--- src/rtl/if_stage.sv ---
// Instruction-fetch stage: assembles 32-bit little-endian instructions from a byte-wide
// memory port and presents {pc_o, inst_o} to decode through a single stallable output slot.
module if_stage #(
    parameter int unsigned          ADDR_WIDTH = 32,
    parameter int unsigned          INST_WIDTH = 32,
    parameter logic [ADDR_WIDTH-1:0] RESET_PC  = '0
) (
    input  logic                  clk,
    input  logic                  rst,
    input  logic                  rdy,
    input  logic                  stall,
    input  logic                  jump_en,
    input  logic [ADDR_WIDTH-1:0] jump_addr,
    output logic                  mem_req,
    output logic [ADDR_WIDTH-1:0] mem_addr,
    input  logic                  mem_valid,
    input  logic [7:0]            mem_data,
    output logic [ADDR_WIDTH-1:0] pc_o,
    output logic [INST_WIDTH-1:0] inst_o,
    output logic                  inst_valid
);

    typedef enum logic [0:0] {StFetch, StWait} state_e;

    state_e                  state_q, state_d;
    logic [ADDR_WIDTH-1:0]   fetch_pc_q, fetch_pc_d;
    logic [1:0]              byte_cnt_q, byte_cnt_d;
    logic [INST_WIDTH-1:0]   buf_q, buf_d;
    logic [ADDR_WIDTH-1:0]   pc_q, pc_d;
    logic [INST_WIDTH-1:0]   inst_q, inst_d;
    logic                    valid_q, valid_d;

    logic                    slot_free;
    logic                    load;
    logic [INST_WIDTH-1:0]   load_inst;
    logic [ADDR_WIDTH-1:0]   jump_target;

    // Redirect targets are word aligned; the low address bits carry no information.
    logic unused_jump_lsb;
    assign unused_jump_lsb = ^jump_addr[1:0];
    assign jump_target     = {jump_addr[ADDR_WIDTH-1:2], 2'b00};

    assign slot_free  = !valid_q || !stall;

    assign mem_req    = rst && rdy && (state_q == StFetch);
    assign mem_addr   = fetch_pc_q + {{(ADDR_WIDTH-2){1'b0}}, byte_cnt_q};
    assign pc_o       = pc_q;
    assign inst_o     = inst_q;
    assign inst_valid = valid_q;

    always_comb begin
        state_d    = state_q;
        fetch_pc_d = fetch_pc_q;
        byte_cnt_d = byte_cnt_q;
        buf_d      = buf_q;
        pc_d       = pc_q;
        inst_d     = inst_q;
        valid_d    = valid_q;
        load       = 1'b0;
        load_inst  = buf_q;

        if (rdy) begin
            if (jump_en) begin
                fetch_pc_d = jump_target;
                byte_cnt_d = 2'd0;
                valid_d    = 1'b0;
                state_d    = StFetch;
            end else begin
                unique case (state_q)
                    StFetch: begin
                        if (mem_valid) begin
                            buf_d[8*byte_cnt_q +: 8] = mem_data;
                            byte_cnt_d               = byte_cnt_q + 2'd1;
                            if (byte_cnt_q == 2'd3) begin
                                // Last byte bypasses the buffer so a free slot loads this edge.
                                if (slot_free) begin
                                    load      = 1'b1;
                                    load_inst = {mem_data, buf_q[23:0]};
                                end else begin
                                    state_d = StWait;
                                end
                            end
                        end
                    end
                    StWait: begin
                        if (slot_free) begin
                            load      = 1'b1;
                            load_inst = buf_q;
                            state_d   = StFetch;
                        end
                    end
                    default: state_d = StFetch;
                endcase

                if (load) begin
                    pc_d       = fetch_pc_q;
                    inst_d     = load_inst;
                    valid_d    = 1'b1;
                    fetch_pc_d = fetch_pc_q + ADDR_WIDTH'(4);
                end else if (valid_q && !stall) begin
                    valid_d = 1'b0;
                end
            end
        end
    end

    always_ff @(posedge clk or negedge rst) begin
        if (!rst) begin
            state_q    <= StFetch;
            fetch_pc_q <= RESET_PC;
            byte_cnt_q <= 2'd0;
            buf_q      <= '0;
            pc_q       <= '0;
            inst_q     <= '0;
            valid_q    <= 1'b0;
        end else begin
            state_q    <= state_d;
            fetch_pc_q <= fetch_pc_d;
            byte_cnt_q <= byte_cnt_d;
            buf_q      <= buf_d;
            pc_q       <= pc_d;
            inst_q     <= inst_d;
            valid_q    <= valid_d;
        end
    end

endmodule

--- config.mk ---
export PLATFORM = asap7
export DESIGN_NAME = if_stage
export DESIGN_NICKNAME = d
export VERILOG_FILES = /design/src/rtl/if_stage.sv
export SDC_FILE = /design/constraint.sdc
export NUM_CORES = 1
export LEC_CHECK = 0
export CAP_MARGIN = 20
export CORE_ASPECT_RATIO = 1.75
export CORE_MARGIN = 0.5
export CORE_UTILIZATION = 39
export CORNER = BC
export DETAILED_ROUTE_END_ITERATION = 10
export DONT_BUFFER_PORTS = 1
export GPL_ROUTABILITY_DRIVEN = 1
export PLACE_DENSITY = 0.55
export SLEW_MARGIN = 20
export SYNTH_ARGS = -nofsm -noshare
export SYNTH_HDL_FRONTEND = slang
export SYNTH_SLANG_ARGS = --single-unit
--- constraint.sdc ---
# times in ps, capacitances in fF
create_clock -name clk -period 280 [get_ports clk]
set_input_delay 28 -clock clk [delete_from_list [all_inputs] [get_ports clk]]
set_output_delay 28 -clock clk [all_outputs]
set_load 5 [all_outputs]
**Word-level counts from Yosys, hierarchy flattened**

Cells that the tools add are included.

- Muxes and demuxes: 24
- Bitwise logic cells: 2
- Equality and inequality tests: 2
- Add/sub/neg operators: 4
- Reduce and logical (&&, ||, !) cells: 14
- Shift-type cells: 2

Operators with widths:

| kind | number |
|---|---|
| $mux 32 | 5 |
| $pmux 32 s2 | 1 |
| $neg 5->34 | 1 |
| $shift 8x34->32 const A | 1 |
| $shiftx 8x34->32 | 1 |
| $add 32x2->32 | 1 |
| $add 32x3->32 const B | 1 |
| $bwmux 32 | 1 |
| $mux 1 | 12 |
| $mux 2 | 3 |
| $reduce_and 3->1 | 2 |
| $pmux 1 s2 | 2 |
| $reduce_and 2->1 | 2 |
| $reduce_and 4->1 | 1 |
| $reduce_bool 2->1 | 2 |
| $logic_and 1x1->1 | 3 |
| $reduce_bool 3->1 | 1 |
| $add 2x1->2 const B | 1 |
| $eq 2x2->1 const B | 1 |
| $logic_not 1->1 | 2 |
| $ne 2x2->1 const B | 1 |
| $not 1->1 | 2 |
| $logic_or 1x1->1 | 1 |

- Flip-flop bits (word level): 132
- Input port bits: 46

**Depth between registers and ports, before layout**

Gate-level depths: netlist of the first run.

- Word-level depth: 10
- Mapped depth: 9
- Depth with buffers taken out: 5

**Least setup slack after synthesis of the first run**

No wires, ideal clock.

- Path kind: register to register
- Start point: register fetch_pc_q[3]
- End point: register fetch_pc_q[28]
- Data required time: 265.1 ps
- Path buffers: 4
- Period minus slack after synthesis: 228.1 ps
- Arrival: 213.2 ps
- Path slack: 51.9 ps
- Cell stages (with the launch flop): 10
- Cell sequence: DFFASRHQNx1 -> BUFx6f -> OR4x1 -> BUFx6f -> OR4x1 -> BUFx6f -> BUFx12f -> OR4x1 -> NAND2x1 -> AO221x2

- Word-level cells in the longest chain between the ends: 3

Ends and longest elaborated chain:

| what | RTL line | text |
|---|---|---|
| start, declared | 26 | `logic [ADDR_WIDTH-1:0] fetch_pc_q, fetch_pc_d;` |
| start signal, assigned | 118 | `fetch_pc_q <= fetch_pc_d;` |
| $add 32x3->32 | 99 | `fetch_pc_d = fetch_pc_q + ADDR_WIDTH'(4);` |
| $mux 32 | 95 | `if (load) begin` |
| $mux 32 | 63 | `if (jump_en) begin` |

Every way passes these cells. The select of a mux whose other input is x is not followed.
A chain may end at the register's enable or synchronous reset.

**Worst setup path after layout of the first run**

- Start point: register fetch_pc_q[2]
- End point: register fetch_pc_q[31]

The elaborated chain is that of the path after synthesis.

==> results of run 1 <==
-- cell families (layout without fill, tap and decap cells) --
kind of cell           count (synthesis)  after routing  share of synthesized area
buffers and inverters                160            295                     0.0937
DFF                                  128            128                      0.504
other                                  2            130                   0.000909
AOI/OAI and AO/OA                    199            199                      0.227
and+or+nand+nor                      183            183                      0.174
-- tightest hold or removal path, stage by stage --
cell and delay, ps:
BUFx2 11, AO22x1 15, BUFx2 12, AO21x1 13
-- repair_timing --
action | in CTS | in global routing
endpoints found under the hold margin | 202 | 4
setup buffers | 0 | 0
hold buffers | 134 | 4
-- final cells by class --
cell class | count | area (sq um) | share of cell area
Inverter | 107 | 4.68 | 0.0392
Timing Repair Buffer | 156 | 12.0 | 0.101
Clock inverter | 7 | 0.583 | 0.00489
Sequential cell | 128 | 48.5 | 0.407
Clock buffer | 25 | 4.62 | 0.0388
Tap cell | 152 | 4.43 | 0.0372
Multi-Input combinational cell | 382 | 38.7 | 0.325
Tie cell | 130 | 5.69 | 0.0477
-- flip-flops by register name (all words and copies together) (netlist names) --
signal / flops
pc_o: 30
inst_valid: 1
inst_o: 32
buf_q: 32
fetch_pc_q: 30
byte_cnt_q: 2
state_q: 1
-- power by group through the flow --
stage	logic [mW]	clock network (mW)	registers, mW
after floorplan	0.556	0	0.934
after global placement	0.579	0	0.949
after detailed placement	0.584	0	0.951
after CTS	0.681	0.768	0.939
after global routing	0.708	0.793	0.947
final	0.681	0.755	0.939
-- routing by layer --
metal | track usage | up-vias | part of all wire
M1 | - | 2576 | -
M2 | 0.193 | 4000 | 0.33
M3 | 0.231 | 407 | 0.56
M4 | 0.0316 | 89 | 0.078
M5 | 0.0360 | 0 | 0.037
M6 | 0 | 0 | 0
M7 | 0 | - | 0
-- cells in the mapped netlist, drive strengths merged --
cell type  instances  area, sq um
TIEHI              1       0.0437
AND3               9        0.787
AO221              3        0.452
OA22               1        0.146
OR5                7        0.816
TIELO              1       0.0437
OA21              89         9.08
AO32               8        0.933
AND4               1        0.102
NAND2             96         8.40
INV              107         4.68
BUF               53         4.33
AO22              11         1.46
AOI21             16         1.87
OR3               16         1.41
AOI22              7         1.02
OR2                8        0.700
OAI21             10         1.17
NOR3               4        0.642
DFFASRHQN        128         48.5
OR4               15         1.53
AO211              1        0.233
NOR2              16         1.40
AND2              11        0.962
AO21              35         3.08
OA31               1        0.219
OA211             10         1.17
OAI22              7         1.02
-- worst max path at each step --
stage,cells past startpoint,from,to
floorplan,9,fetch_pc_q[3],fetch_pc_q[28]
global placement,6,fetch_pc_q[2],fetch_pc_q[23]
detailed placement,6,fetch_pc_q[2],fetch_pc_q[23]
CTS,8,fetch_pc_q[2],fetch_pc_q[31]
global route,8,fetch_pc_q[2],fetch_pc_q[31]
finish,8,fetch_pc_q[2],fetch_pc_q[31]
-- cells in the final DEF, fill, tap and decap left out, types with 2 or more instances in the layout --
cell type	count
OA21x2	89
AOI22x1	7
OR5x1	7
OAI21x1	10
DFFASRHQNx1	128
AOI21x1	16
NOR2x1	16
BUFx6f	5
AO22x1	10
NOR3x1	4
AO32x1	8
BUFx8	6
INVx3	4
TIEHIx1	128
TIELOx1	2
AND3x1	8
BUFx10	16
NAND2x1	96
AO21x1	34
AND2x2	11
BUFx3	13
OAI22x1	7
OA211x2	10
INVx1	107
OR3x1	15
OR4x1	15
OR2x2	8
AO221x1	2
BUFx2	139
INVx5	2
==> summary.md, run 1 <==
| Metric | Value |
|---|---|
| Fraction of layout cells with a size suffix above 1 | 0.336 |
| Vias in the first global route | 6,786 |
| NetSw | 0.817 mW |
| R2R cell count | 8 |
| Setup TNS | 0 ps |
| Bufs and invs on worst path | 3 |
| M4 wire length | 177 um |
| Hold EP | fetch_pc_q[30] |
| Total Nets Final | 968 |
| Filler instances | 1,240 |
| Maximum capacitance violations | 0 |
| Switching part of the total | 0.344 |
| WP data arrival | 316 ps |
| # DRC | 0 |
| H-Tree Depth | 4 |
| Sequential share of the synthesized area | 0.504 |
| Yosys synthesis warning count | 1 |
| Initial core utilization | 0.396 |
| Leakage | 58.6 nW |
| Reg-to-reg slack, setup | 12 ps |
| # IOs | 144 |
| GP Congestion | 0.563 |
| Syn_area_per_cell | 0.143 sq um |
| P_int | 1.56 mW |
| Min Clock Period, post-route | 268 ps |
| Hold path cells | 4 |
| CTS Buffer Depth | 2 |
| PD cells | 19,900 nW/um^2 |
| Via count | 7,072 |
| Root buffer cell | BUFx4 |
| Crit Path Max Fanout | 13 |
| Worst R2R Start | fetch_pc_q[2] |
| Slew margin rel. | 0.258 |
| Core area | 243 sq um |
| Worst R2R End | fetch_pc_q[31] |
| Cells after Synth | 672 |
| Largest net degree at the start of global routing | 105 |
| DP HPWL | 1460 um |
| Number of DRC markers in iteration 0 | 127 |
| Clk slew on worst S/H paths | 11 ps |
| Final core occ | 0.491 |
| Cell Area, Placed | 104 sq um |
| Total wire length | 2260 um |
| Peak supply drop | 5.36 mV |
| Worst stage delay on the critical path | 55 ps |
| Post-route cell area | 119 sq um |
| Worst path cell trace | OR4x1 > OR4x1 > BUFx6f > NOR3x1 > AO32x1 > BUFx2 > AO22x1 > BUFx2 |
| # rows | 76 |
| WHS | 4.13 ps |
| Number of port buffers | 0 |
| Final hold vios | 0 |
| GRT Overall Usage | 0.102 |
| Final Non-Filler Cells | 1,087 |
| CP Class | reg -> reg |
| Clock share of power | 0.318 |
| CP delay by family, top | simple AND/OR/NAND/NOR gates |
| Hold Path Origin | jump_addr[30] |
| Distinct cells, synth | 35 |
| CP max-delay cell | DFFASRHQNx1 |
| Startpoint types | flip-flop |
| Sequential share of power | 0.395 |
| Cells after DPL | 917 |
| Endpoints failing setup | 0 |
| Number of diodes | 0 |
| Overflow after GRT | 0 |
| Critical path data required time | 329 ps |
| Pre-CTS setup slack | 36.4 ps |
| Total Die Area | 280 sq um |
| RSZ-0062 raised after global routing | false |
| Total power | 2.38 mW |
| Peak Freq | 3730 MHz |
| Combinational fraction of design power | 0.287 |
| CTS Buf Count | 17 |
| Clock latency on the worst-skew pair | 64 ps |
| Routed Antenna Nets | 0 |
| Drt via density | 6.51 |
| M3 WL | 1260 um |
| Tightest Hold Check Type | in -> reg |
| CP endpoint kind | flip-flop |
| Slew @ Worst Pin | 238 ps |
| Die Y | 21.8 um |
| Avg WL per Cell | 2.08 um |
| Period utilisation layout | 0.957 |
| Die X | 12.9 um |
| Sink Count | 128 |
| Status | finished, final reports clean |
| Max-slew violations | 0 |
| Drt first pass iters | 4 |
| Layout area overhead | 24.0% |
| M2 wire length | 741 um |
| CTS tree | built |
| PnR worst setup slack | 12.1 ps |
| Number of synthesized register bits | 128 |
| Global-route wire length before repair | 3500 um |
| Synthesized area | 96.2 sq um |
| Worst Skew | 4.34 ps |
Power figures use the tool's default switching activity.
==> run 2: changes to the inputs <==
--- a/config.mk
+++ b/config.mk
@@ -8,12 +8,12 @@
 export CAP_MARGIN = 20
 export CORE_ASPECT_RATIO = 1.75
 export CORE_MARGIN = 0.5
-export CORE_UTILIZATION = 39
+export CORE_UTILIZATION = 60
 export CORNER = BC
 export DETAILED_ROUTE_END_ITERATION = 10
 export DONT_BUFFER_PORTS = 1
 export GPL_ROUTABILITY_DRIVEN = 1
-export PLACE_DENSITY = 0.55
+export PLACE_DENSITY = 0.77
 export SLEW_MARGIN = 20
 export SYNTH_ARGS = -nofsm -noshare
 export SYNTH_HDL_FRONTEND = slang
==> run 2 against run 1 <==
- critical endpoint unchanged
- register-to-register slack improved by 2 ps
- first-iteration DRC count rose by 61%
- clock skew fell by 0.77 ps
- setup slack improved by 1.9 ps
- final cell count fell by 5.0%
- sequential cell count did not move
- non-clock buffer count fell by 24
- combinational power fell by 3%
- routed wire length fell by 10%
- clock power fell by 0.7%
- design area fell by 2.3%
==> summary.md, run 2 (synthesis gave the netlist of run 1 again) <==
| Metric | Value |
|---|---|
| GRT Overall Usage | 0.134 (+0.0327) |
| H-Tree Depth | 4 (unchanged) |
| NetSw | 0.808 mW (-1.1%) |
| Core area | 157 sq um (-35%) |
| Period utilisation layout | 0.950 (-0.00681) |
| CTS hold repair buffers | 107 (-20%) |
| WHS | 1.79 ps (-2.34 ps) |
| Sink Count | 128 (unchanged) |
| P_int | 1.55 mW (-0.69%) |
| Maximum capacitance violations | 0 (unchanged) |
| CP Class | reg -> reg |
| Cell Area, Placed | 103 sq um (-0.84%) |
| Crit Path Max Fanout | 14 (+1) |
| Switching part of the total | 0.343 (-0.00101) |
| Number of diodes | 0 (unchanged) |
| Largest net degree at the start of global routing | 106 (+0.95%) |
| Status | finished, final reports clean |
| Total Die Area | 188 sq um (-33%) |
| Via count | 7,085 (+0.18%) |
| Total Nets Final | 944 (-2.5%) |
| Global-route wire length before repair | 3220 um (-8.0%) |
| # IOs | 144 (unchanged) |
| Critical path data required time | 326 ps (-3 ps) |
| Sequential share of power | 0.400 (+0.005) |
| Clk slew on worst S/H paths | 11 ps (about the same) |
| PD cells | 20,200 nW/um^2 (+1.5%) |
| Endpoints failing setup | 0 (unchanged) |
| Peak Freq | 3760 MHz (+0.72%) |
| CTS Buf Count | 17 (unchanged) |
| Drt via density | 6.86 (+5.4%) |
| Cells after DPL | 889 (-3.1%) |
| Setup Fix Bufs, Post-CTS | 0 (unchanged) |
| Clock latency on the worst-skew pair | 61 ps (-3 ps) |
| Filler instances | 767 (-38%) |
| Startpoint types | flip-flop |
| # DRC | 0 (unchanged) |
| Root buffer cell | BUFx4 |
| RSZ-0062 raised after global routing | false |
| Max-slew violations | 0 (unchanged) |
| Peak supply drop | 9.87 mV (+84%) |
| Routed Antenna Nets | 0 (unchanged) |
| Worst stage delay on the critical path | 57 ps (+2 ps) |
| Initial core utilization | 0.615 (+0.218) |
| Register area | 48.5 sq um (unchanged) |
| Vias in the first global route | 6,624 (-2.4%) |
| Slew @ Worst Pin | 221 ps (-16.7 ps) |
| Multi-input logic area | 38.7 sq um (unchanged) |
| # rows | 61 (-20%) |
| Die X | 10.6 um (-18%) |
| Number of DRC markers in iteration 0 | 204 (+61%) |
| DP HPWL | 1350 um (-7.6%) |
| CP max-delay cell | OR4x1 |
| Combinational fraction of design power | 0.281 (-0.006) |
| CTS Buffer Depth | 2 (unchanged) |
| Fraction of layout cells with a size suffix above 1 | 0.318 (-0.0175) |
| GP Congestion | 0.544 (-3.4%) |
| Final hold vios | 0 (unchanged) |
| Commonest cells after routing, fill and taps aside | DFFASRHQNx1 (128), TIEHIx1 (128), BUFx2 (114) |
| WP data arrival | 312 ps (-4 ps) |
| Post-route cell area | 116 sq um (-2.3%) |
| Clock share of power | 0.319 (about the same) |
| Setup TNS | 0 ps (unchanged) |
| Worst path cell trace | OR4x1 > OR4x1 > BUFx3 > NOR3x1 > AO32x1 > BUFx2 > AO22x1 |
| Layout area overhead | 21.1% |
| Worst Skew | 3.56 ps (-0.773 ps) |
| Total wire length | 2030 um (-10%) |
| Final Non-Filler Cells | 1,033 (-5.0%) |
| Min Clock Period, post-route | 266 ps (-1.91 ps) |
| Number of port buffers | 0 (unchanged) |
| Die Y | 17.8 um (-18%) |
| Avg WL per Cell | 1.96 um (-5.7%) |
| Overflow after GRT | 0 (unchanged) |
| CP endpoint kind | flip-flop |
| Leakage | 57.3 nW (-2.2%) |
| Tightest Hold Check Type | in -> reg |
| Slew margin rel. | 0.310 (+0.0521) |
| Drt first pass iters | 4 (unchanged) |
| Most frequent CP cell | OR4x1 |
| CTS tree | built |
run 2: changes by cell type in the layout (fill, tap and decap cells not counted):
cell,previous run,this run
BUFx8,6,3
INVx5,2,1
BUFx3,13,18
BUFx12,1,3
INVx4,1,2
BUFx6f,5,2
BUFx2,139,114
run 2: power by group through the flow:
| stage | Clock, mW | Combinational (mW) | Sequential (mW) |
|---|---|---|---|
| after floorplan | 0 | 0.556 | 0.934 |
| after global placement | 0 | 0.572 | 0.950 |
| after detailed placement | 0 | 0.578 | 0.953 |
| after CTS | 0.755 | 0.657 | 0.941 |
| after global routing | 0.777 | 0.684 | 0.951 |
| final | 0.750 | 0.662 | 0.943 |
run 2: cell type report:
| class | count | area share |
|---|---|---|
| tap | 122 | 0.0305 |
| multi-input combinational | 382 | 0.332 |
| clock inverter | 7 | 0.00488 |
| tie | 130 | 0.0488 |
| sequential | 128 | 0.417 |
| clock buffer | 25 | 0.0398 |
| inverter | 107 | 0.0402 |
| timing repair buffer | 132 | 0.0870 |
run 2: through the flow:
stage	worst slack [ps]	utilization	power, mW
2_1_floorplan	51.9	-	1.49
3_5_place_dp	37.8	0.658	1.53
6_report	14.0	0.744	2.36
4_1_cts	19.6	0.742	2.35
3_3_place_gp	39.3	0.658	1.52
5_1_grt	9.53	0.744	2.41
run 2: path summary, 6_finish.rpt:
kind	start	to	slack, ps	cells after the start
max	fetch_pc_q[10]	fetch_pc_q[31]	14	7
min	stall	fetch_pc_q[5]	2	3
max reg2reg	fetch_pc_q[10]	fetch_pc_q[31]	14	7
min reg2reg	inst_o[26]	inst_o[26]	40	1
max in group asynchronous	rst	fetch_pc_q[8]	195	4
min in group asynchronous	rst	inst_o[18]	2	3
run 2: critical path, delay by kind of cell (launching register included):
kind | cells | cell delay [ps]
buffers and inverters | 2 | 46
AND/OR/NAND/NOR | 3 | 108
flip-flops | 1 | 55
AO/OA/AOI/OAI | 2 | 36
run 2: per-layer routing:
layer	wire, um	track usage	vias to the layer above
M1	-	-	2528
M2	603	0.274	3899
M3	1140	0.301	558
M4	210	0.0413	100
M5	71	0.0374	0
M6	0	0	0
M7	0	0	-
==> run 3: changes to the inputs <==
--- a/config.mk
+++ b/config.mk
@@ -5,9 +5,10 @@
 export SDC_FILE = /design/constraint.sdc
 export NUM_CORES = 1
 export LEC_CHECK = 0
+export ABC_AREA = 1
 export CAP_MARGIN = 20
 export CORE_ASPECT_RATIO = 1.75
-export CORE_MARGIN = 0.5
+export CORE_MARGIN = 3
 export CORE_UTILIZATION = 60
 export CORNER = BC
 export DETAILED_ROUTE_END_ITERATION = 10
==> constraint.sdc (replaced) <==
# times in ps, capacitances in fF
create_clock -name clk -period 320 [get_ports clk]
set_input_delay 32 -clock clk [delete_from_list [all_inputs] [get_ports clk]]
set_output_delay 32 -clock clk [all_outputs]
set_load 5 [all_outputs]
==> run 3 against run 2 <==
- die area rose by 100%
- final cell count is 10% higher
- utilization fell by 2.5 points
- global-route usage fell by 5.3 points
- largest cell class unchanged
- sequential share of layout area down 2.6 points
- register-to-register slack improved by 27 ps
- clock power fell by 14%
- clock skew rose by 0.69 ps
==> summary.md, run 3 <==
| Metric | Value |
|---|---|
| CP Class | reg -> reg |
| H-Tree Depth | 4 (unchanged) |
| Pre-CTS setup slack | 54.2 ps (+16.4 ps) |
| Asr flop ratio synth | 1.00 (unchanged) |
| PD cells | 15,900 nW/um^2 (-22%) |
| Register area | 48.5 sq um (unchanged) |
| Min Clock Period, post-route | 279 ps (+13.3 ps) |
| WHS | 3.63 ps (+1.84 ps) |
| Distinct cells, synth | 28 (-20%) |
| Synth area leaders | DFFASRHQNx1 (46%), NOR2x1 (10%), NAND2x1 (9.7%), AO21x1 (6.9%), INVx1 (4.9%) |
| Layout area overhead | 17.8% |
| Post-synth top area share | 0.460 (-0.0438) |
| Total Die Area | 377 sq um (+100%) |
| Cell Area, Placed | 112 sq um (+8.3%) |
| Vias in the first global route | 7,143 (+7.8%) |
| Cells after Synth | 786 (+17%) |
| Maximum capacitance violations | 0 (unchanged) |
| Cells after DPL | 1,010 (+14%) |
| Core area | 173 sq um (+10%) |
| Routed Antenna Nets | 0 (unchanged) |
| Sink Count | 128 (unchanged) |
| Synthesized area | 105 sq um (+9.5%) |
| Final hold vios | 0 (unchanged) |
| Number of port buffers | 0 (unchanged) |
| Clk slew on worst S/H paths | 12 ps (about the same) |
| Commonest cells after routing, fill and taps aside | DFFASRHQNx1 (128), TIEHIx1 (128), NOR2x1 (126) |
| Synth area leader | DFFASRHQNx1 |
| Overflow after GRT | 0 (unchanged) |
| PnR worst setup slack | 40.7 ps (+26.7 ps) |
| Number of synthesized register bits | 128 (unchanged) |
| # rows | 64 (+4.9%) |
| Root buffer cell | BUFx4 |
| Final Non-Filler Cells | 1,136 (+10%) |
| Sequential share of the synthesized area | 0.460 (-0.0438) |
| Hold Path Origin | jump_addr[18] |
| Slew margin rel. | 0.191 (-0.119) |
| Period utilisation layout | 0.873 (-0.0771) |
| Total power | 1.97 mW (-16%) |
| Endpoints failing setup | 0 (unchanged) |
| Hold EP | fetch_pc_q[18] |
| Status | finished, final reports clean |
| DP HPWL | 1930 um (+43%) |
| Yosys synthesis warning count | 1 (unchanged) |
| CTS Buffer Depth | 2 (unchanged) |
| Worst R2R Start | byte_cnt_q[0] |
| CTS tree | built |
| Top_reg_cell synth | DFFASRHQNx1 |
| Largest net degree at the start of global routing | 126 (+19%) |
| Setup TNS | 0 ps (unchanged) |
| GP Congestion | 0.585 (+7.6%) |
| Hold path cells | 5 (+2) |
| Filler instances | 865 (+13%) |
| Tightest Hold Check Type | in -> reg |
| # IOs | 144 (unchanged) |
| GRT Overall Usage | 0.0810 (-0.0532) |
| Critical path data required time | 368 ps (+42 ps) |
| Fraction of layout cells with a size suffix above 1 | 0.217 (-0.101) |
| Clock latency on the worst-skew pair | 64 ps (+3 ps) |
| Startpoint types | flip-flop |
| Total wire length | 2540 um (+25%) |
| M4 wire length | 296 um (+41%) |
| Die X | 16.0 um (+52%) |
| Slew @ Worst Pin | 259 ps (+38.0 ps) |
| Multi-input logic area | 47.6 sq um (+23%) |
| R2R cell count | 8 (+1) |
| WP data arrival | 327 ps (+15 ps) |
| # DRC | 0 (unchanged) |
| Worst R2R End | fetch_pc_q[9] |
| Post-route cell area | 124 sq um (+6.6%) |
| Number of DRC markers in iteration 0 | 165 (-19%) |
| Top-count cell post-synth | DFFASRHQNx1 |
| RSZ-0062 raised after global routing | false |
| Worst Skew | 4.25 ps (+0.689 ps) |
| Via count | 7,237 (+2.1%) |
| Peak supply drop | 6.33 mV (-36%) |
| M3 WL | 1440 um (+27%) |
| Avg WL per Cell | 2.24 um (+14%) |
| Number of diodes | 0 (unchanged) |
| Total Nets Final | 1,041 (+10%) |
| Max-slew violations | 0 (unchanged) |
| Drt via density | 6.37 (-7.1%) |
| Leakage | 61.7 nW (+7.7%) |
| CTS Buf Count | 17 (unchanged) |
| Final core occ | 0.719 (-0.0251) |
| Peak Freq | 3580 MHz (-4.8%) |
| CP endpoint kind | flip-flop |
| Initial core utilization | 0.610 (-0.00427) |
| Commonest cells in the netlist | DFFASRHQNx1 (128), NOR2x1 (126), INVx1 (118) |
| Syn_area_per_cell | 0.134 sq um (-6.4%) |
| Reg-to-reg slack, setup | 41 ps (+27 ps) |
| Crit Path Max Fanout | 20 (+6) |
| Die Y | 23.5 um (+33%) |
| M2 wire length | 662 um (+9.8%) |
| Global-route wire length before repair | 3910 um (+21%) |
| Drt first pass iters | 4 (unchanged) |
run 3: worst max-delay path by stage:
| stage | slack [ps] | end | startpoint |
|---|---|---|---|
| after global placement | 59 | fetch_pc_q[13] | byte_cnt_q[0] |
| final | 41 | fetch_pc_q[9] | byte_cnt_q[0] |
| after detailed placement | 54 | fetch_pc_q[9] | byte_cnt_q[0] |
| after global routing | 33 | fetch_pc_q[9] | byte_cnt_q[0] |
| after CTS | 49 | fetch_pc_q[13] | byte_cnt_q[0] |
| after floorplan | 127 | fetch_pc_q[13] | byte_cnt_q[0] |
run 3: cells by family after synthesis:
| group | after synthesis | share of synthesized area |
|---|---|---|
| other cells | 2 | 0.000830 |
| compound gates | 181 | 0.174 |
| simple gates | 309 | 0.267 |
| flops | 128 | 0.460 |
| buf+inv | 159 | 0.0865 |
| xor+xnor | 7 | 0.0107 |
run 3: what timing repair did:
| action | CTS | global route |
|---|---|---|
| hold buffers | 91 | 3 |
| setup buffers | 0 | 0 |
| hold endpoints to repair | 202 | 3 |
run 3: layout make-up:
| class | count | share of cell area |
|---|---|---|
| Sequential cell | 128 | 0.391 |
| Multi-Input combinational cell | 497 | 0.384 |
| Timing Repair Buffer | 99 | 0.0605 |
| Tie cell | 130 | 0.0458 |
| Inverter | 122 | 0.0435 |
| Clock buffer | 20 | 0.0310 |
| Tap cell | 128 | 0.0301 |
| Clock inverter | 12 | 0.0146 |
run 3: per-layer routing:
metal  vias up  part of all wire  global-route usage
M7           -                 0                   0
M1        2700                 -                   -
M5           0             0.055              0.0308
M3         478              0.57               0.193
M2        3948              0.26               0.126
M6           0                 0                   0
M4         111              0.12              0.0405
run 3: power by group:
part           total [mW]  internal [mW]  switching [mW]  leakage [nW]
Combinational       0.566          0.202           0.364          42.1
Sequential          0.761          0.660           0.100          15.0
Clock               0.643          0.362           0.282          4.57
Total                1.97           1.22           0.746          61.7
run 3: worst max-delay path, cell delays in order (launching register included):
cell	delay (ps)
DFFASRHQNx1	60
NOR2x2	13
AO21x2	23
NAND2x2	13
NAND2x2	10
NAND2x2	34
INVx2	51
AND2x2	36
NOR2x2	7
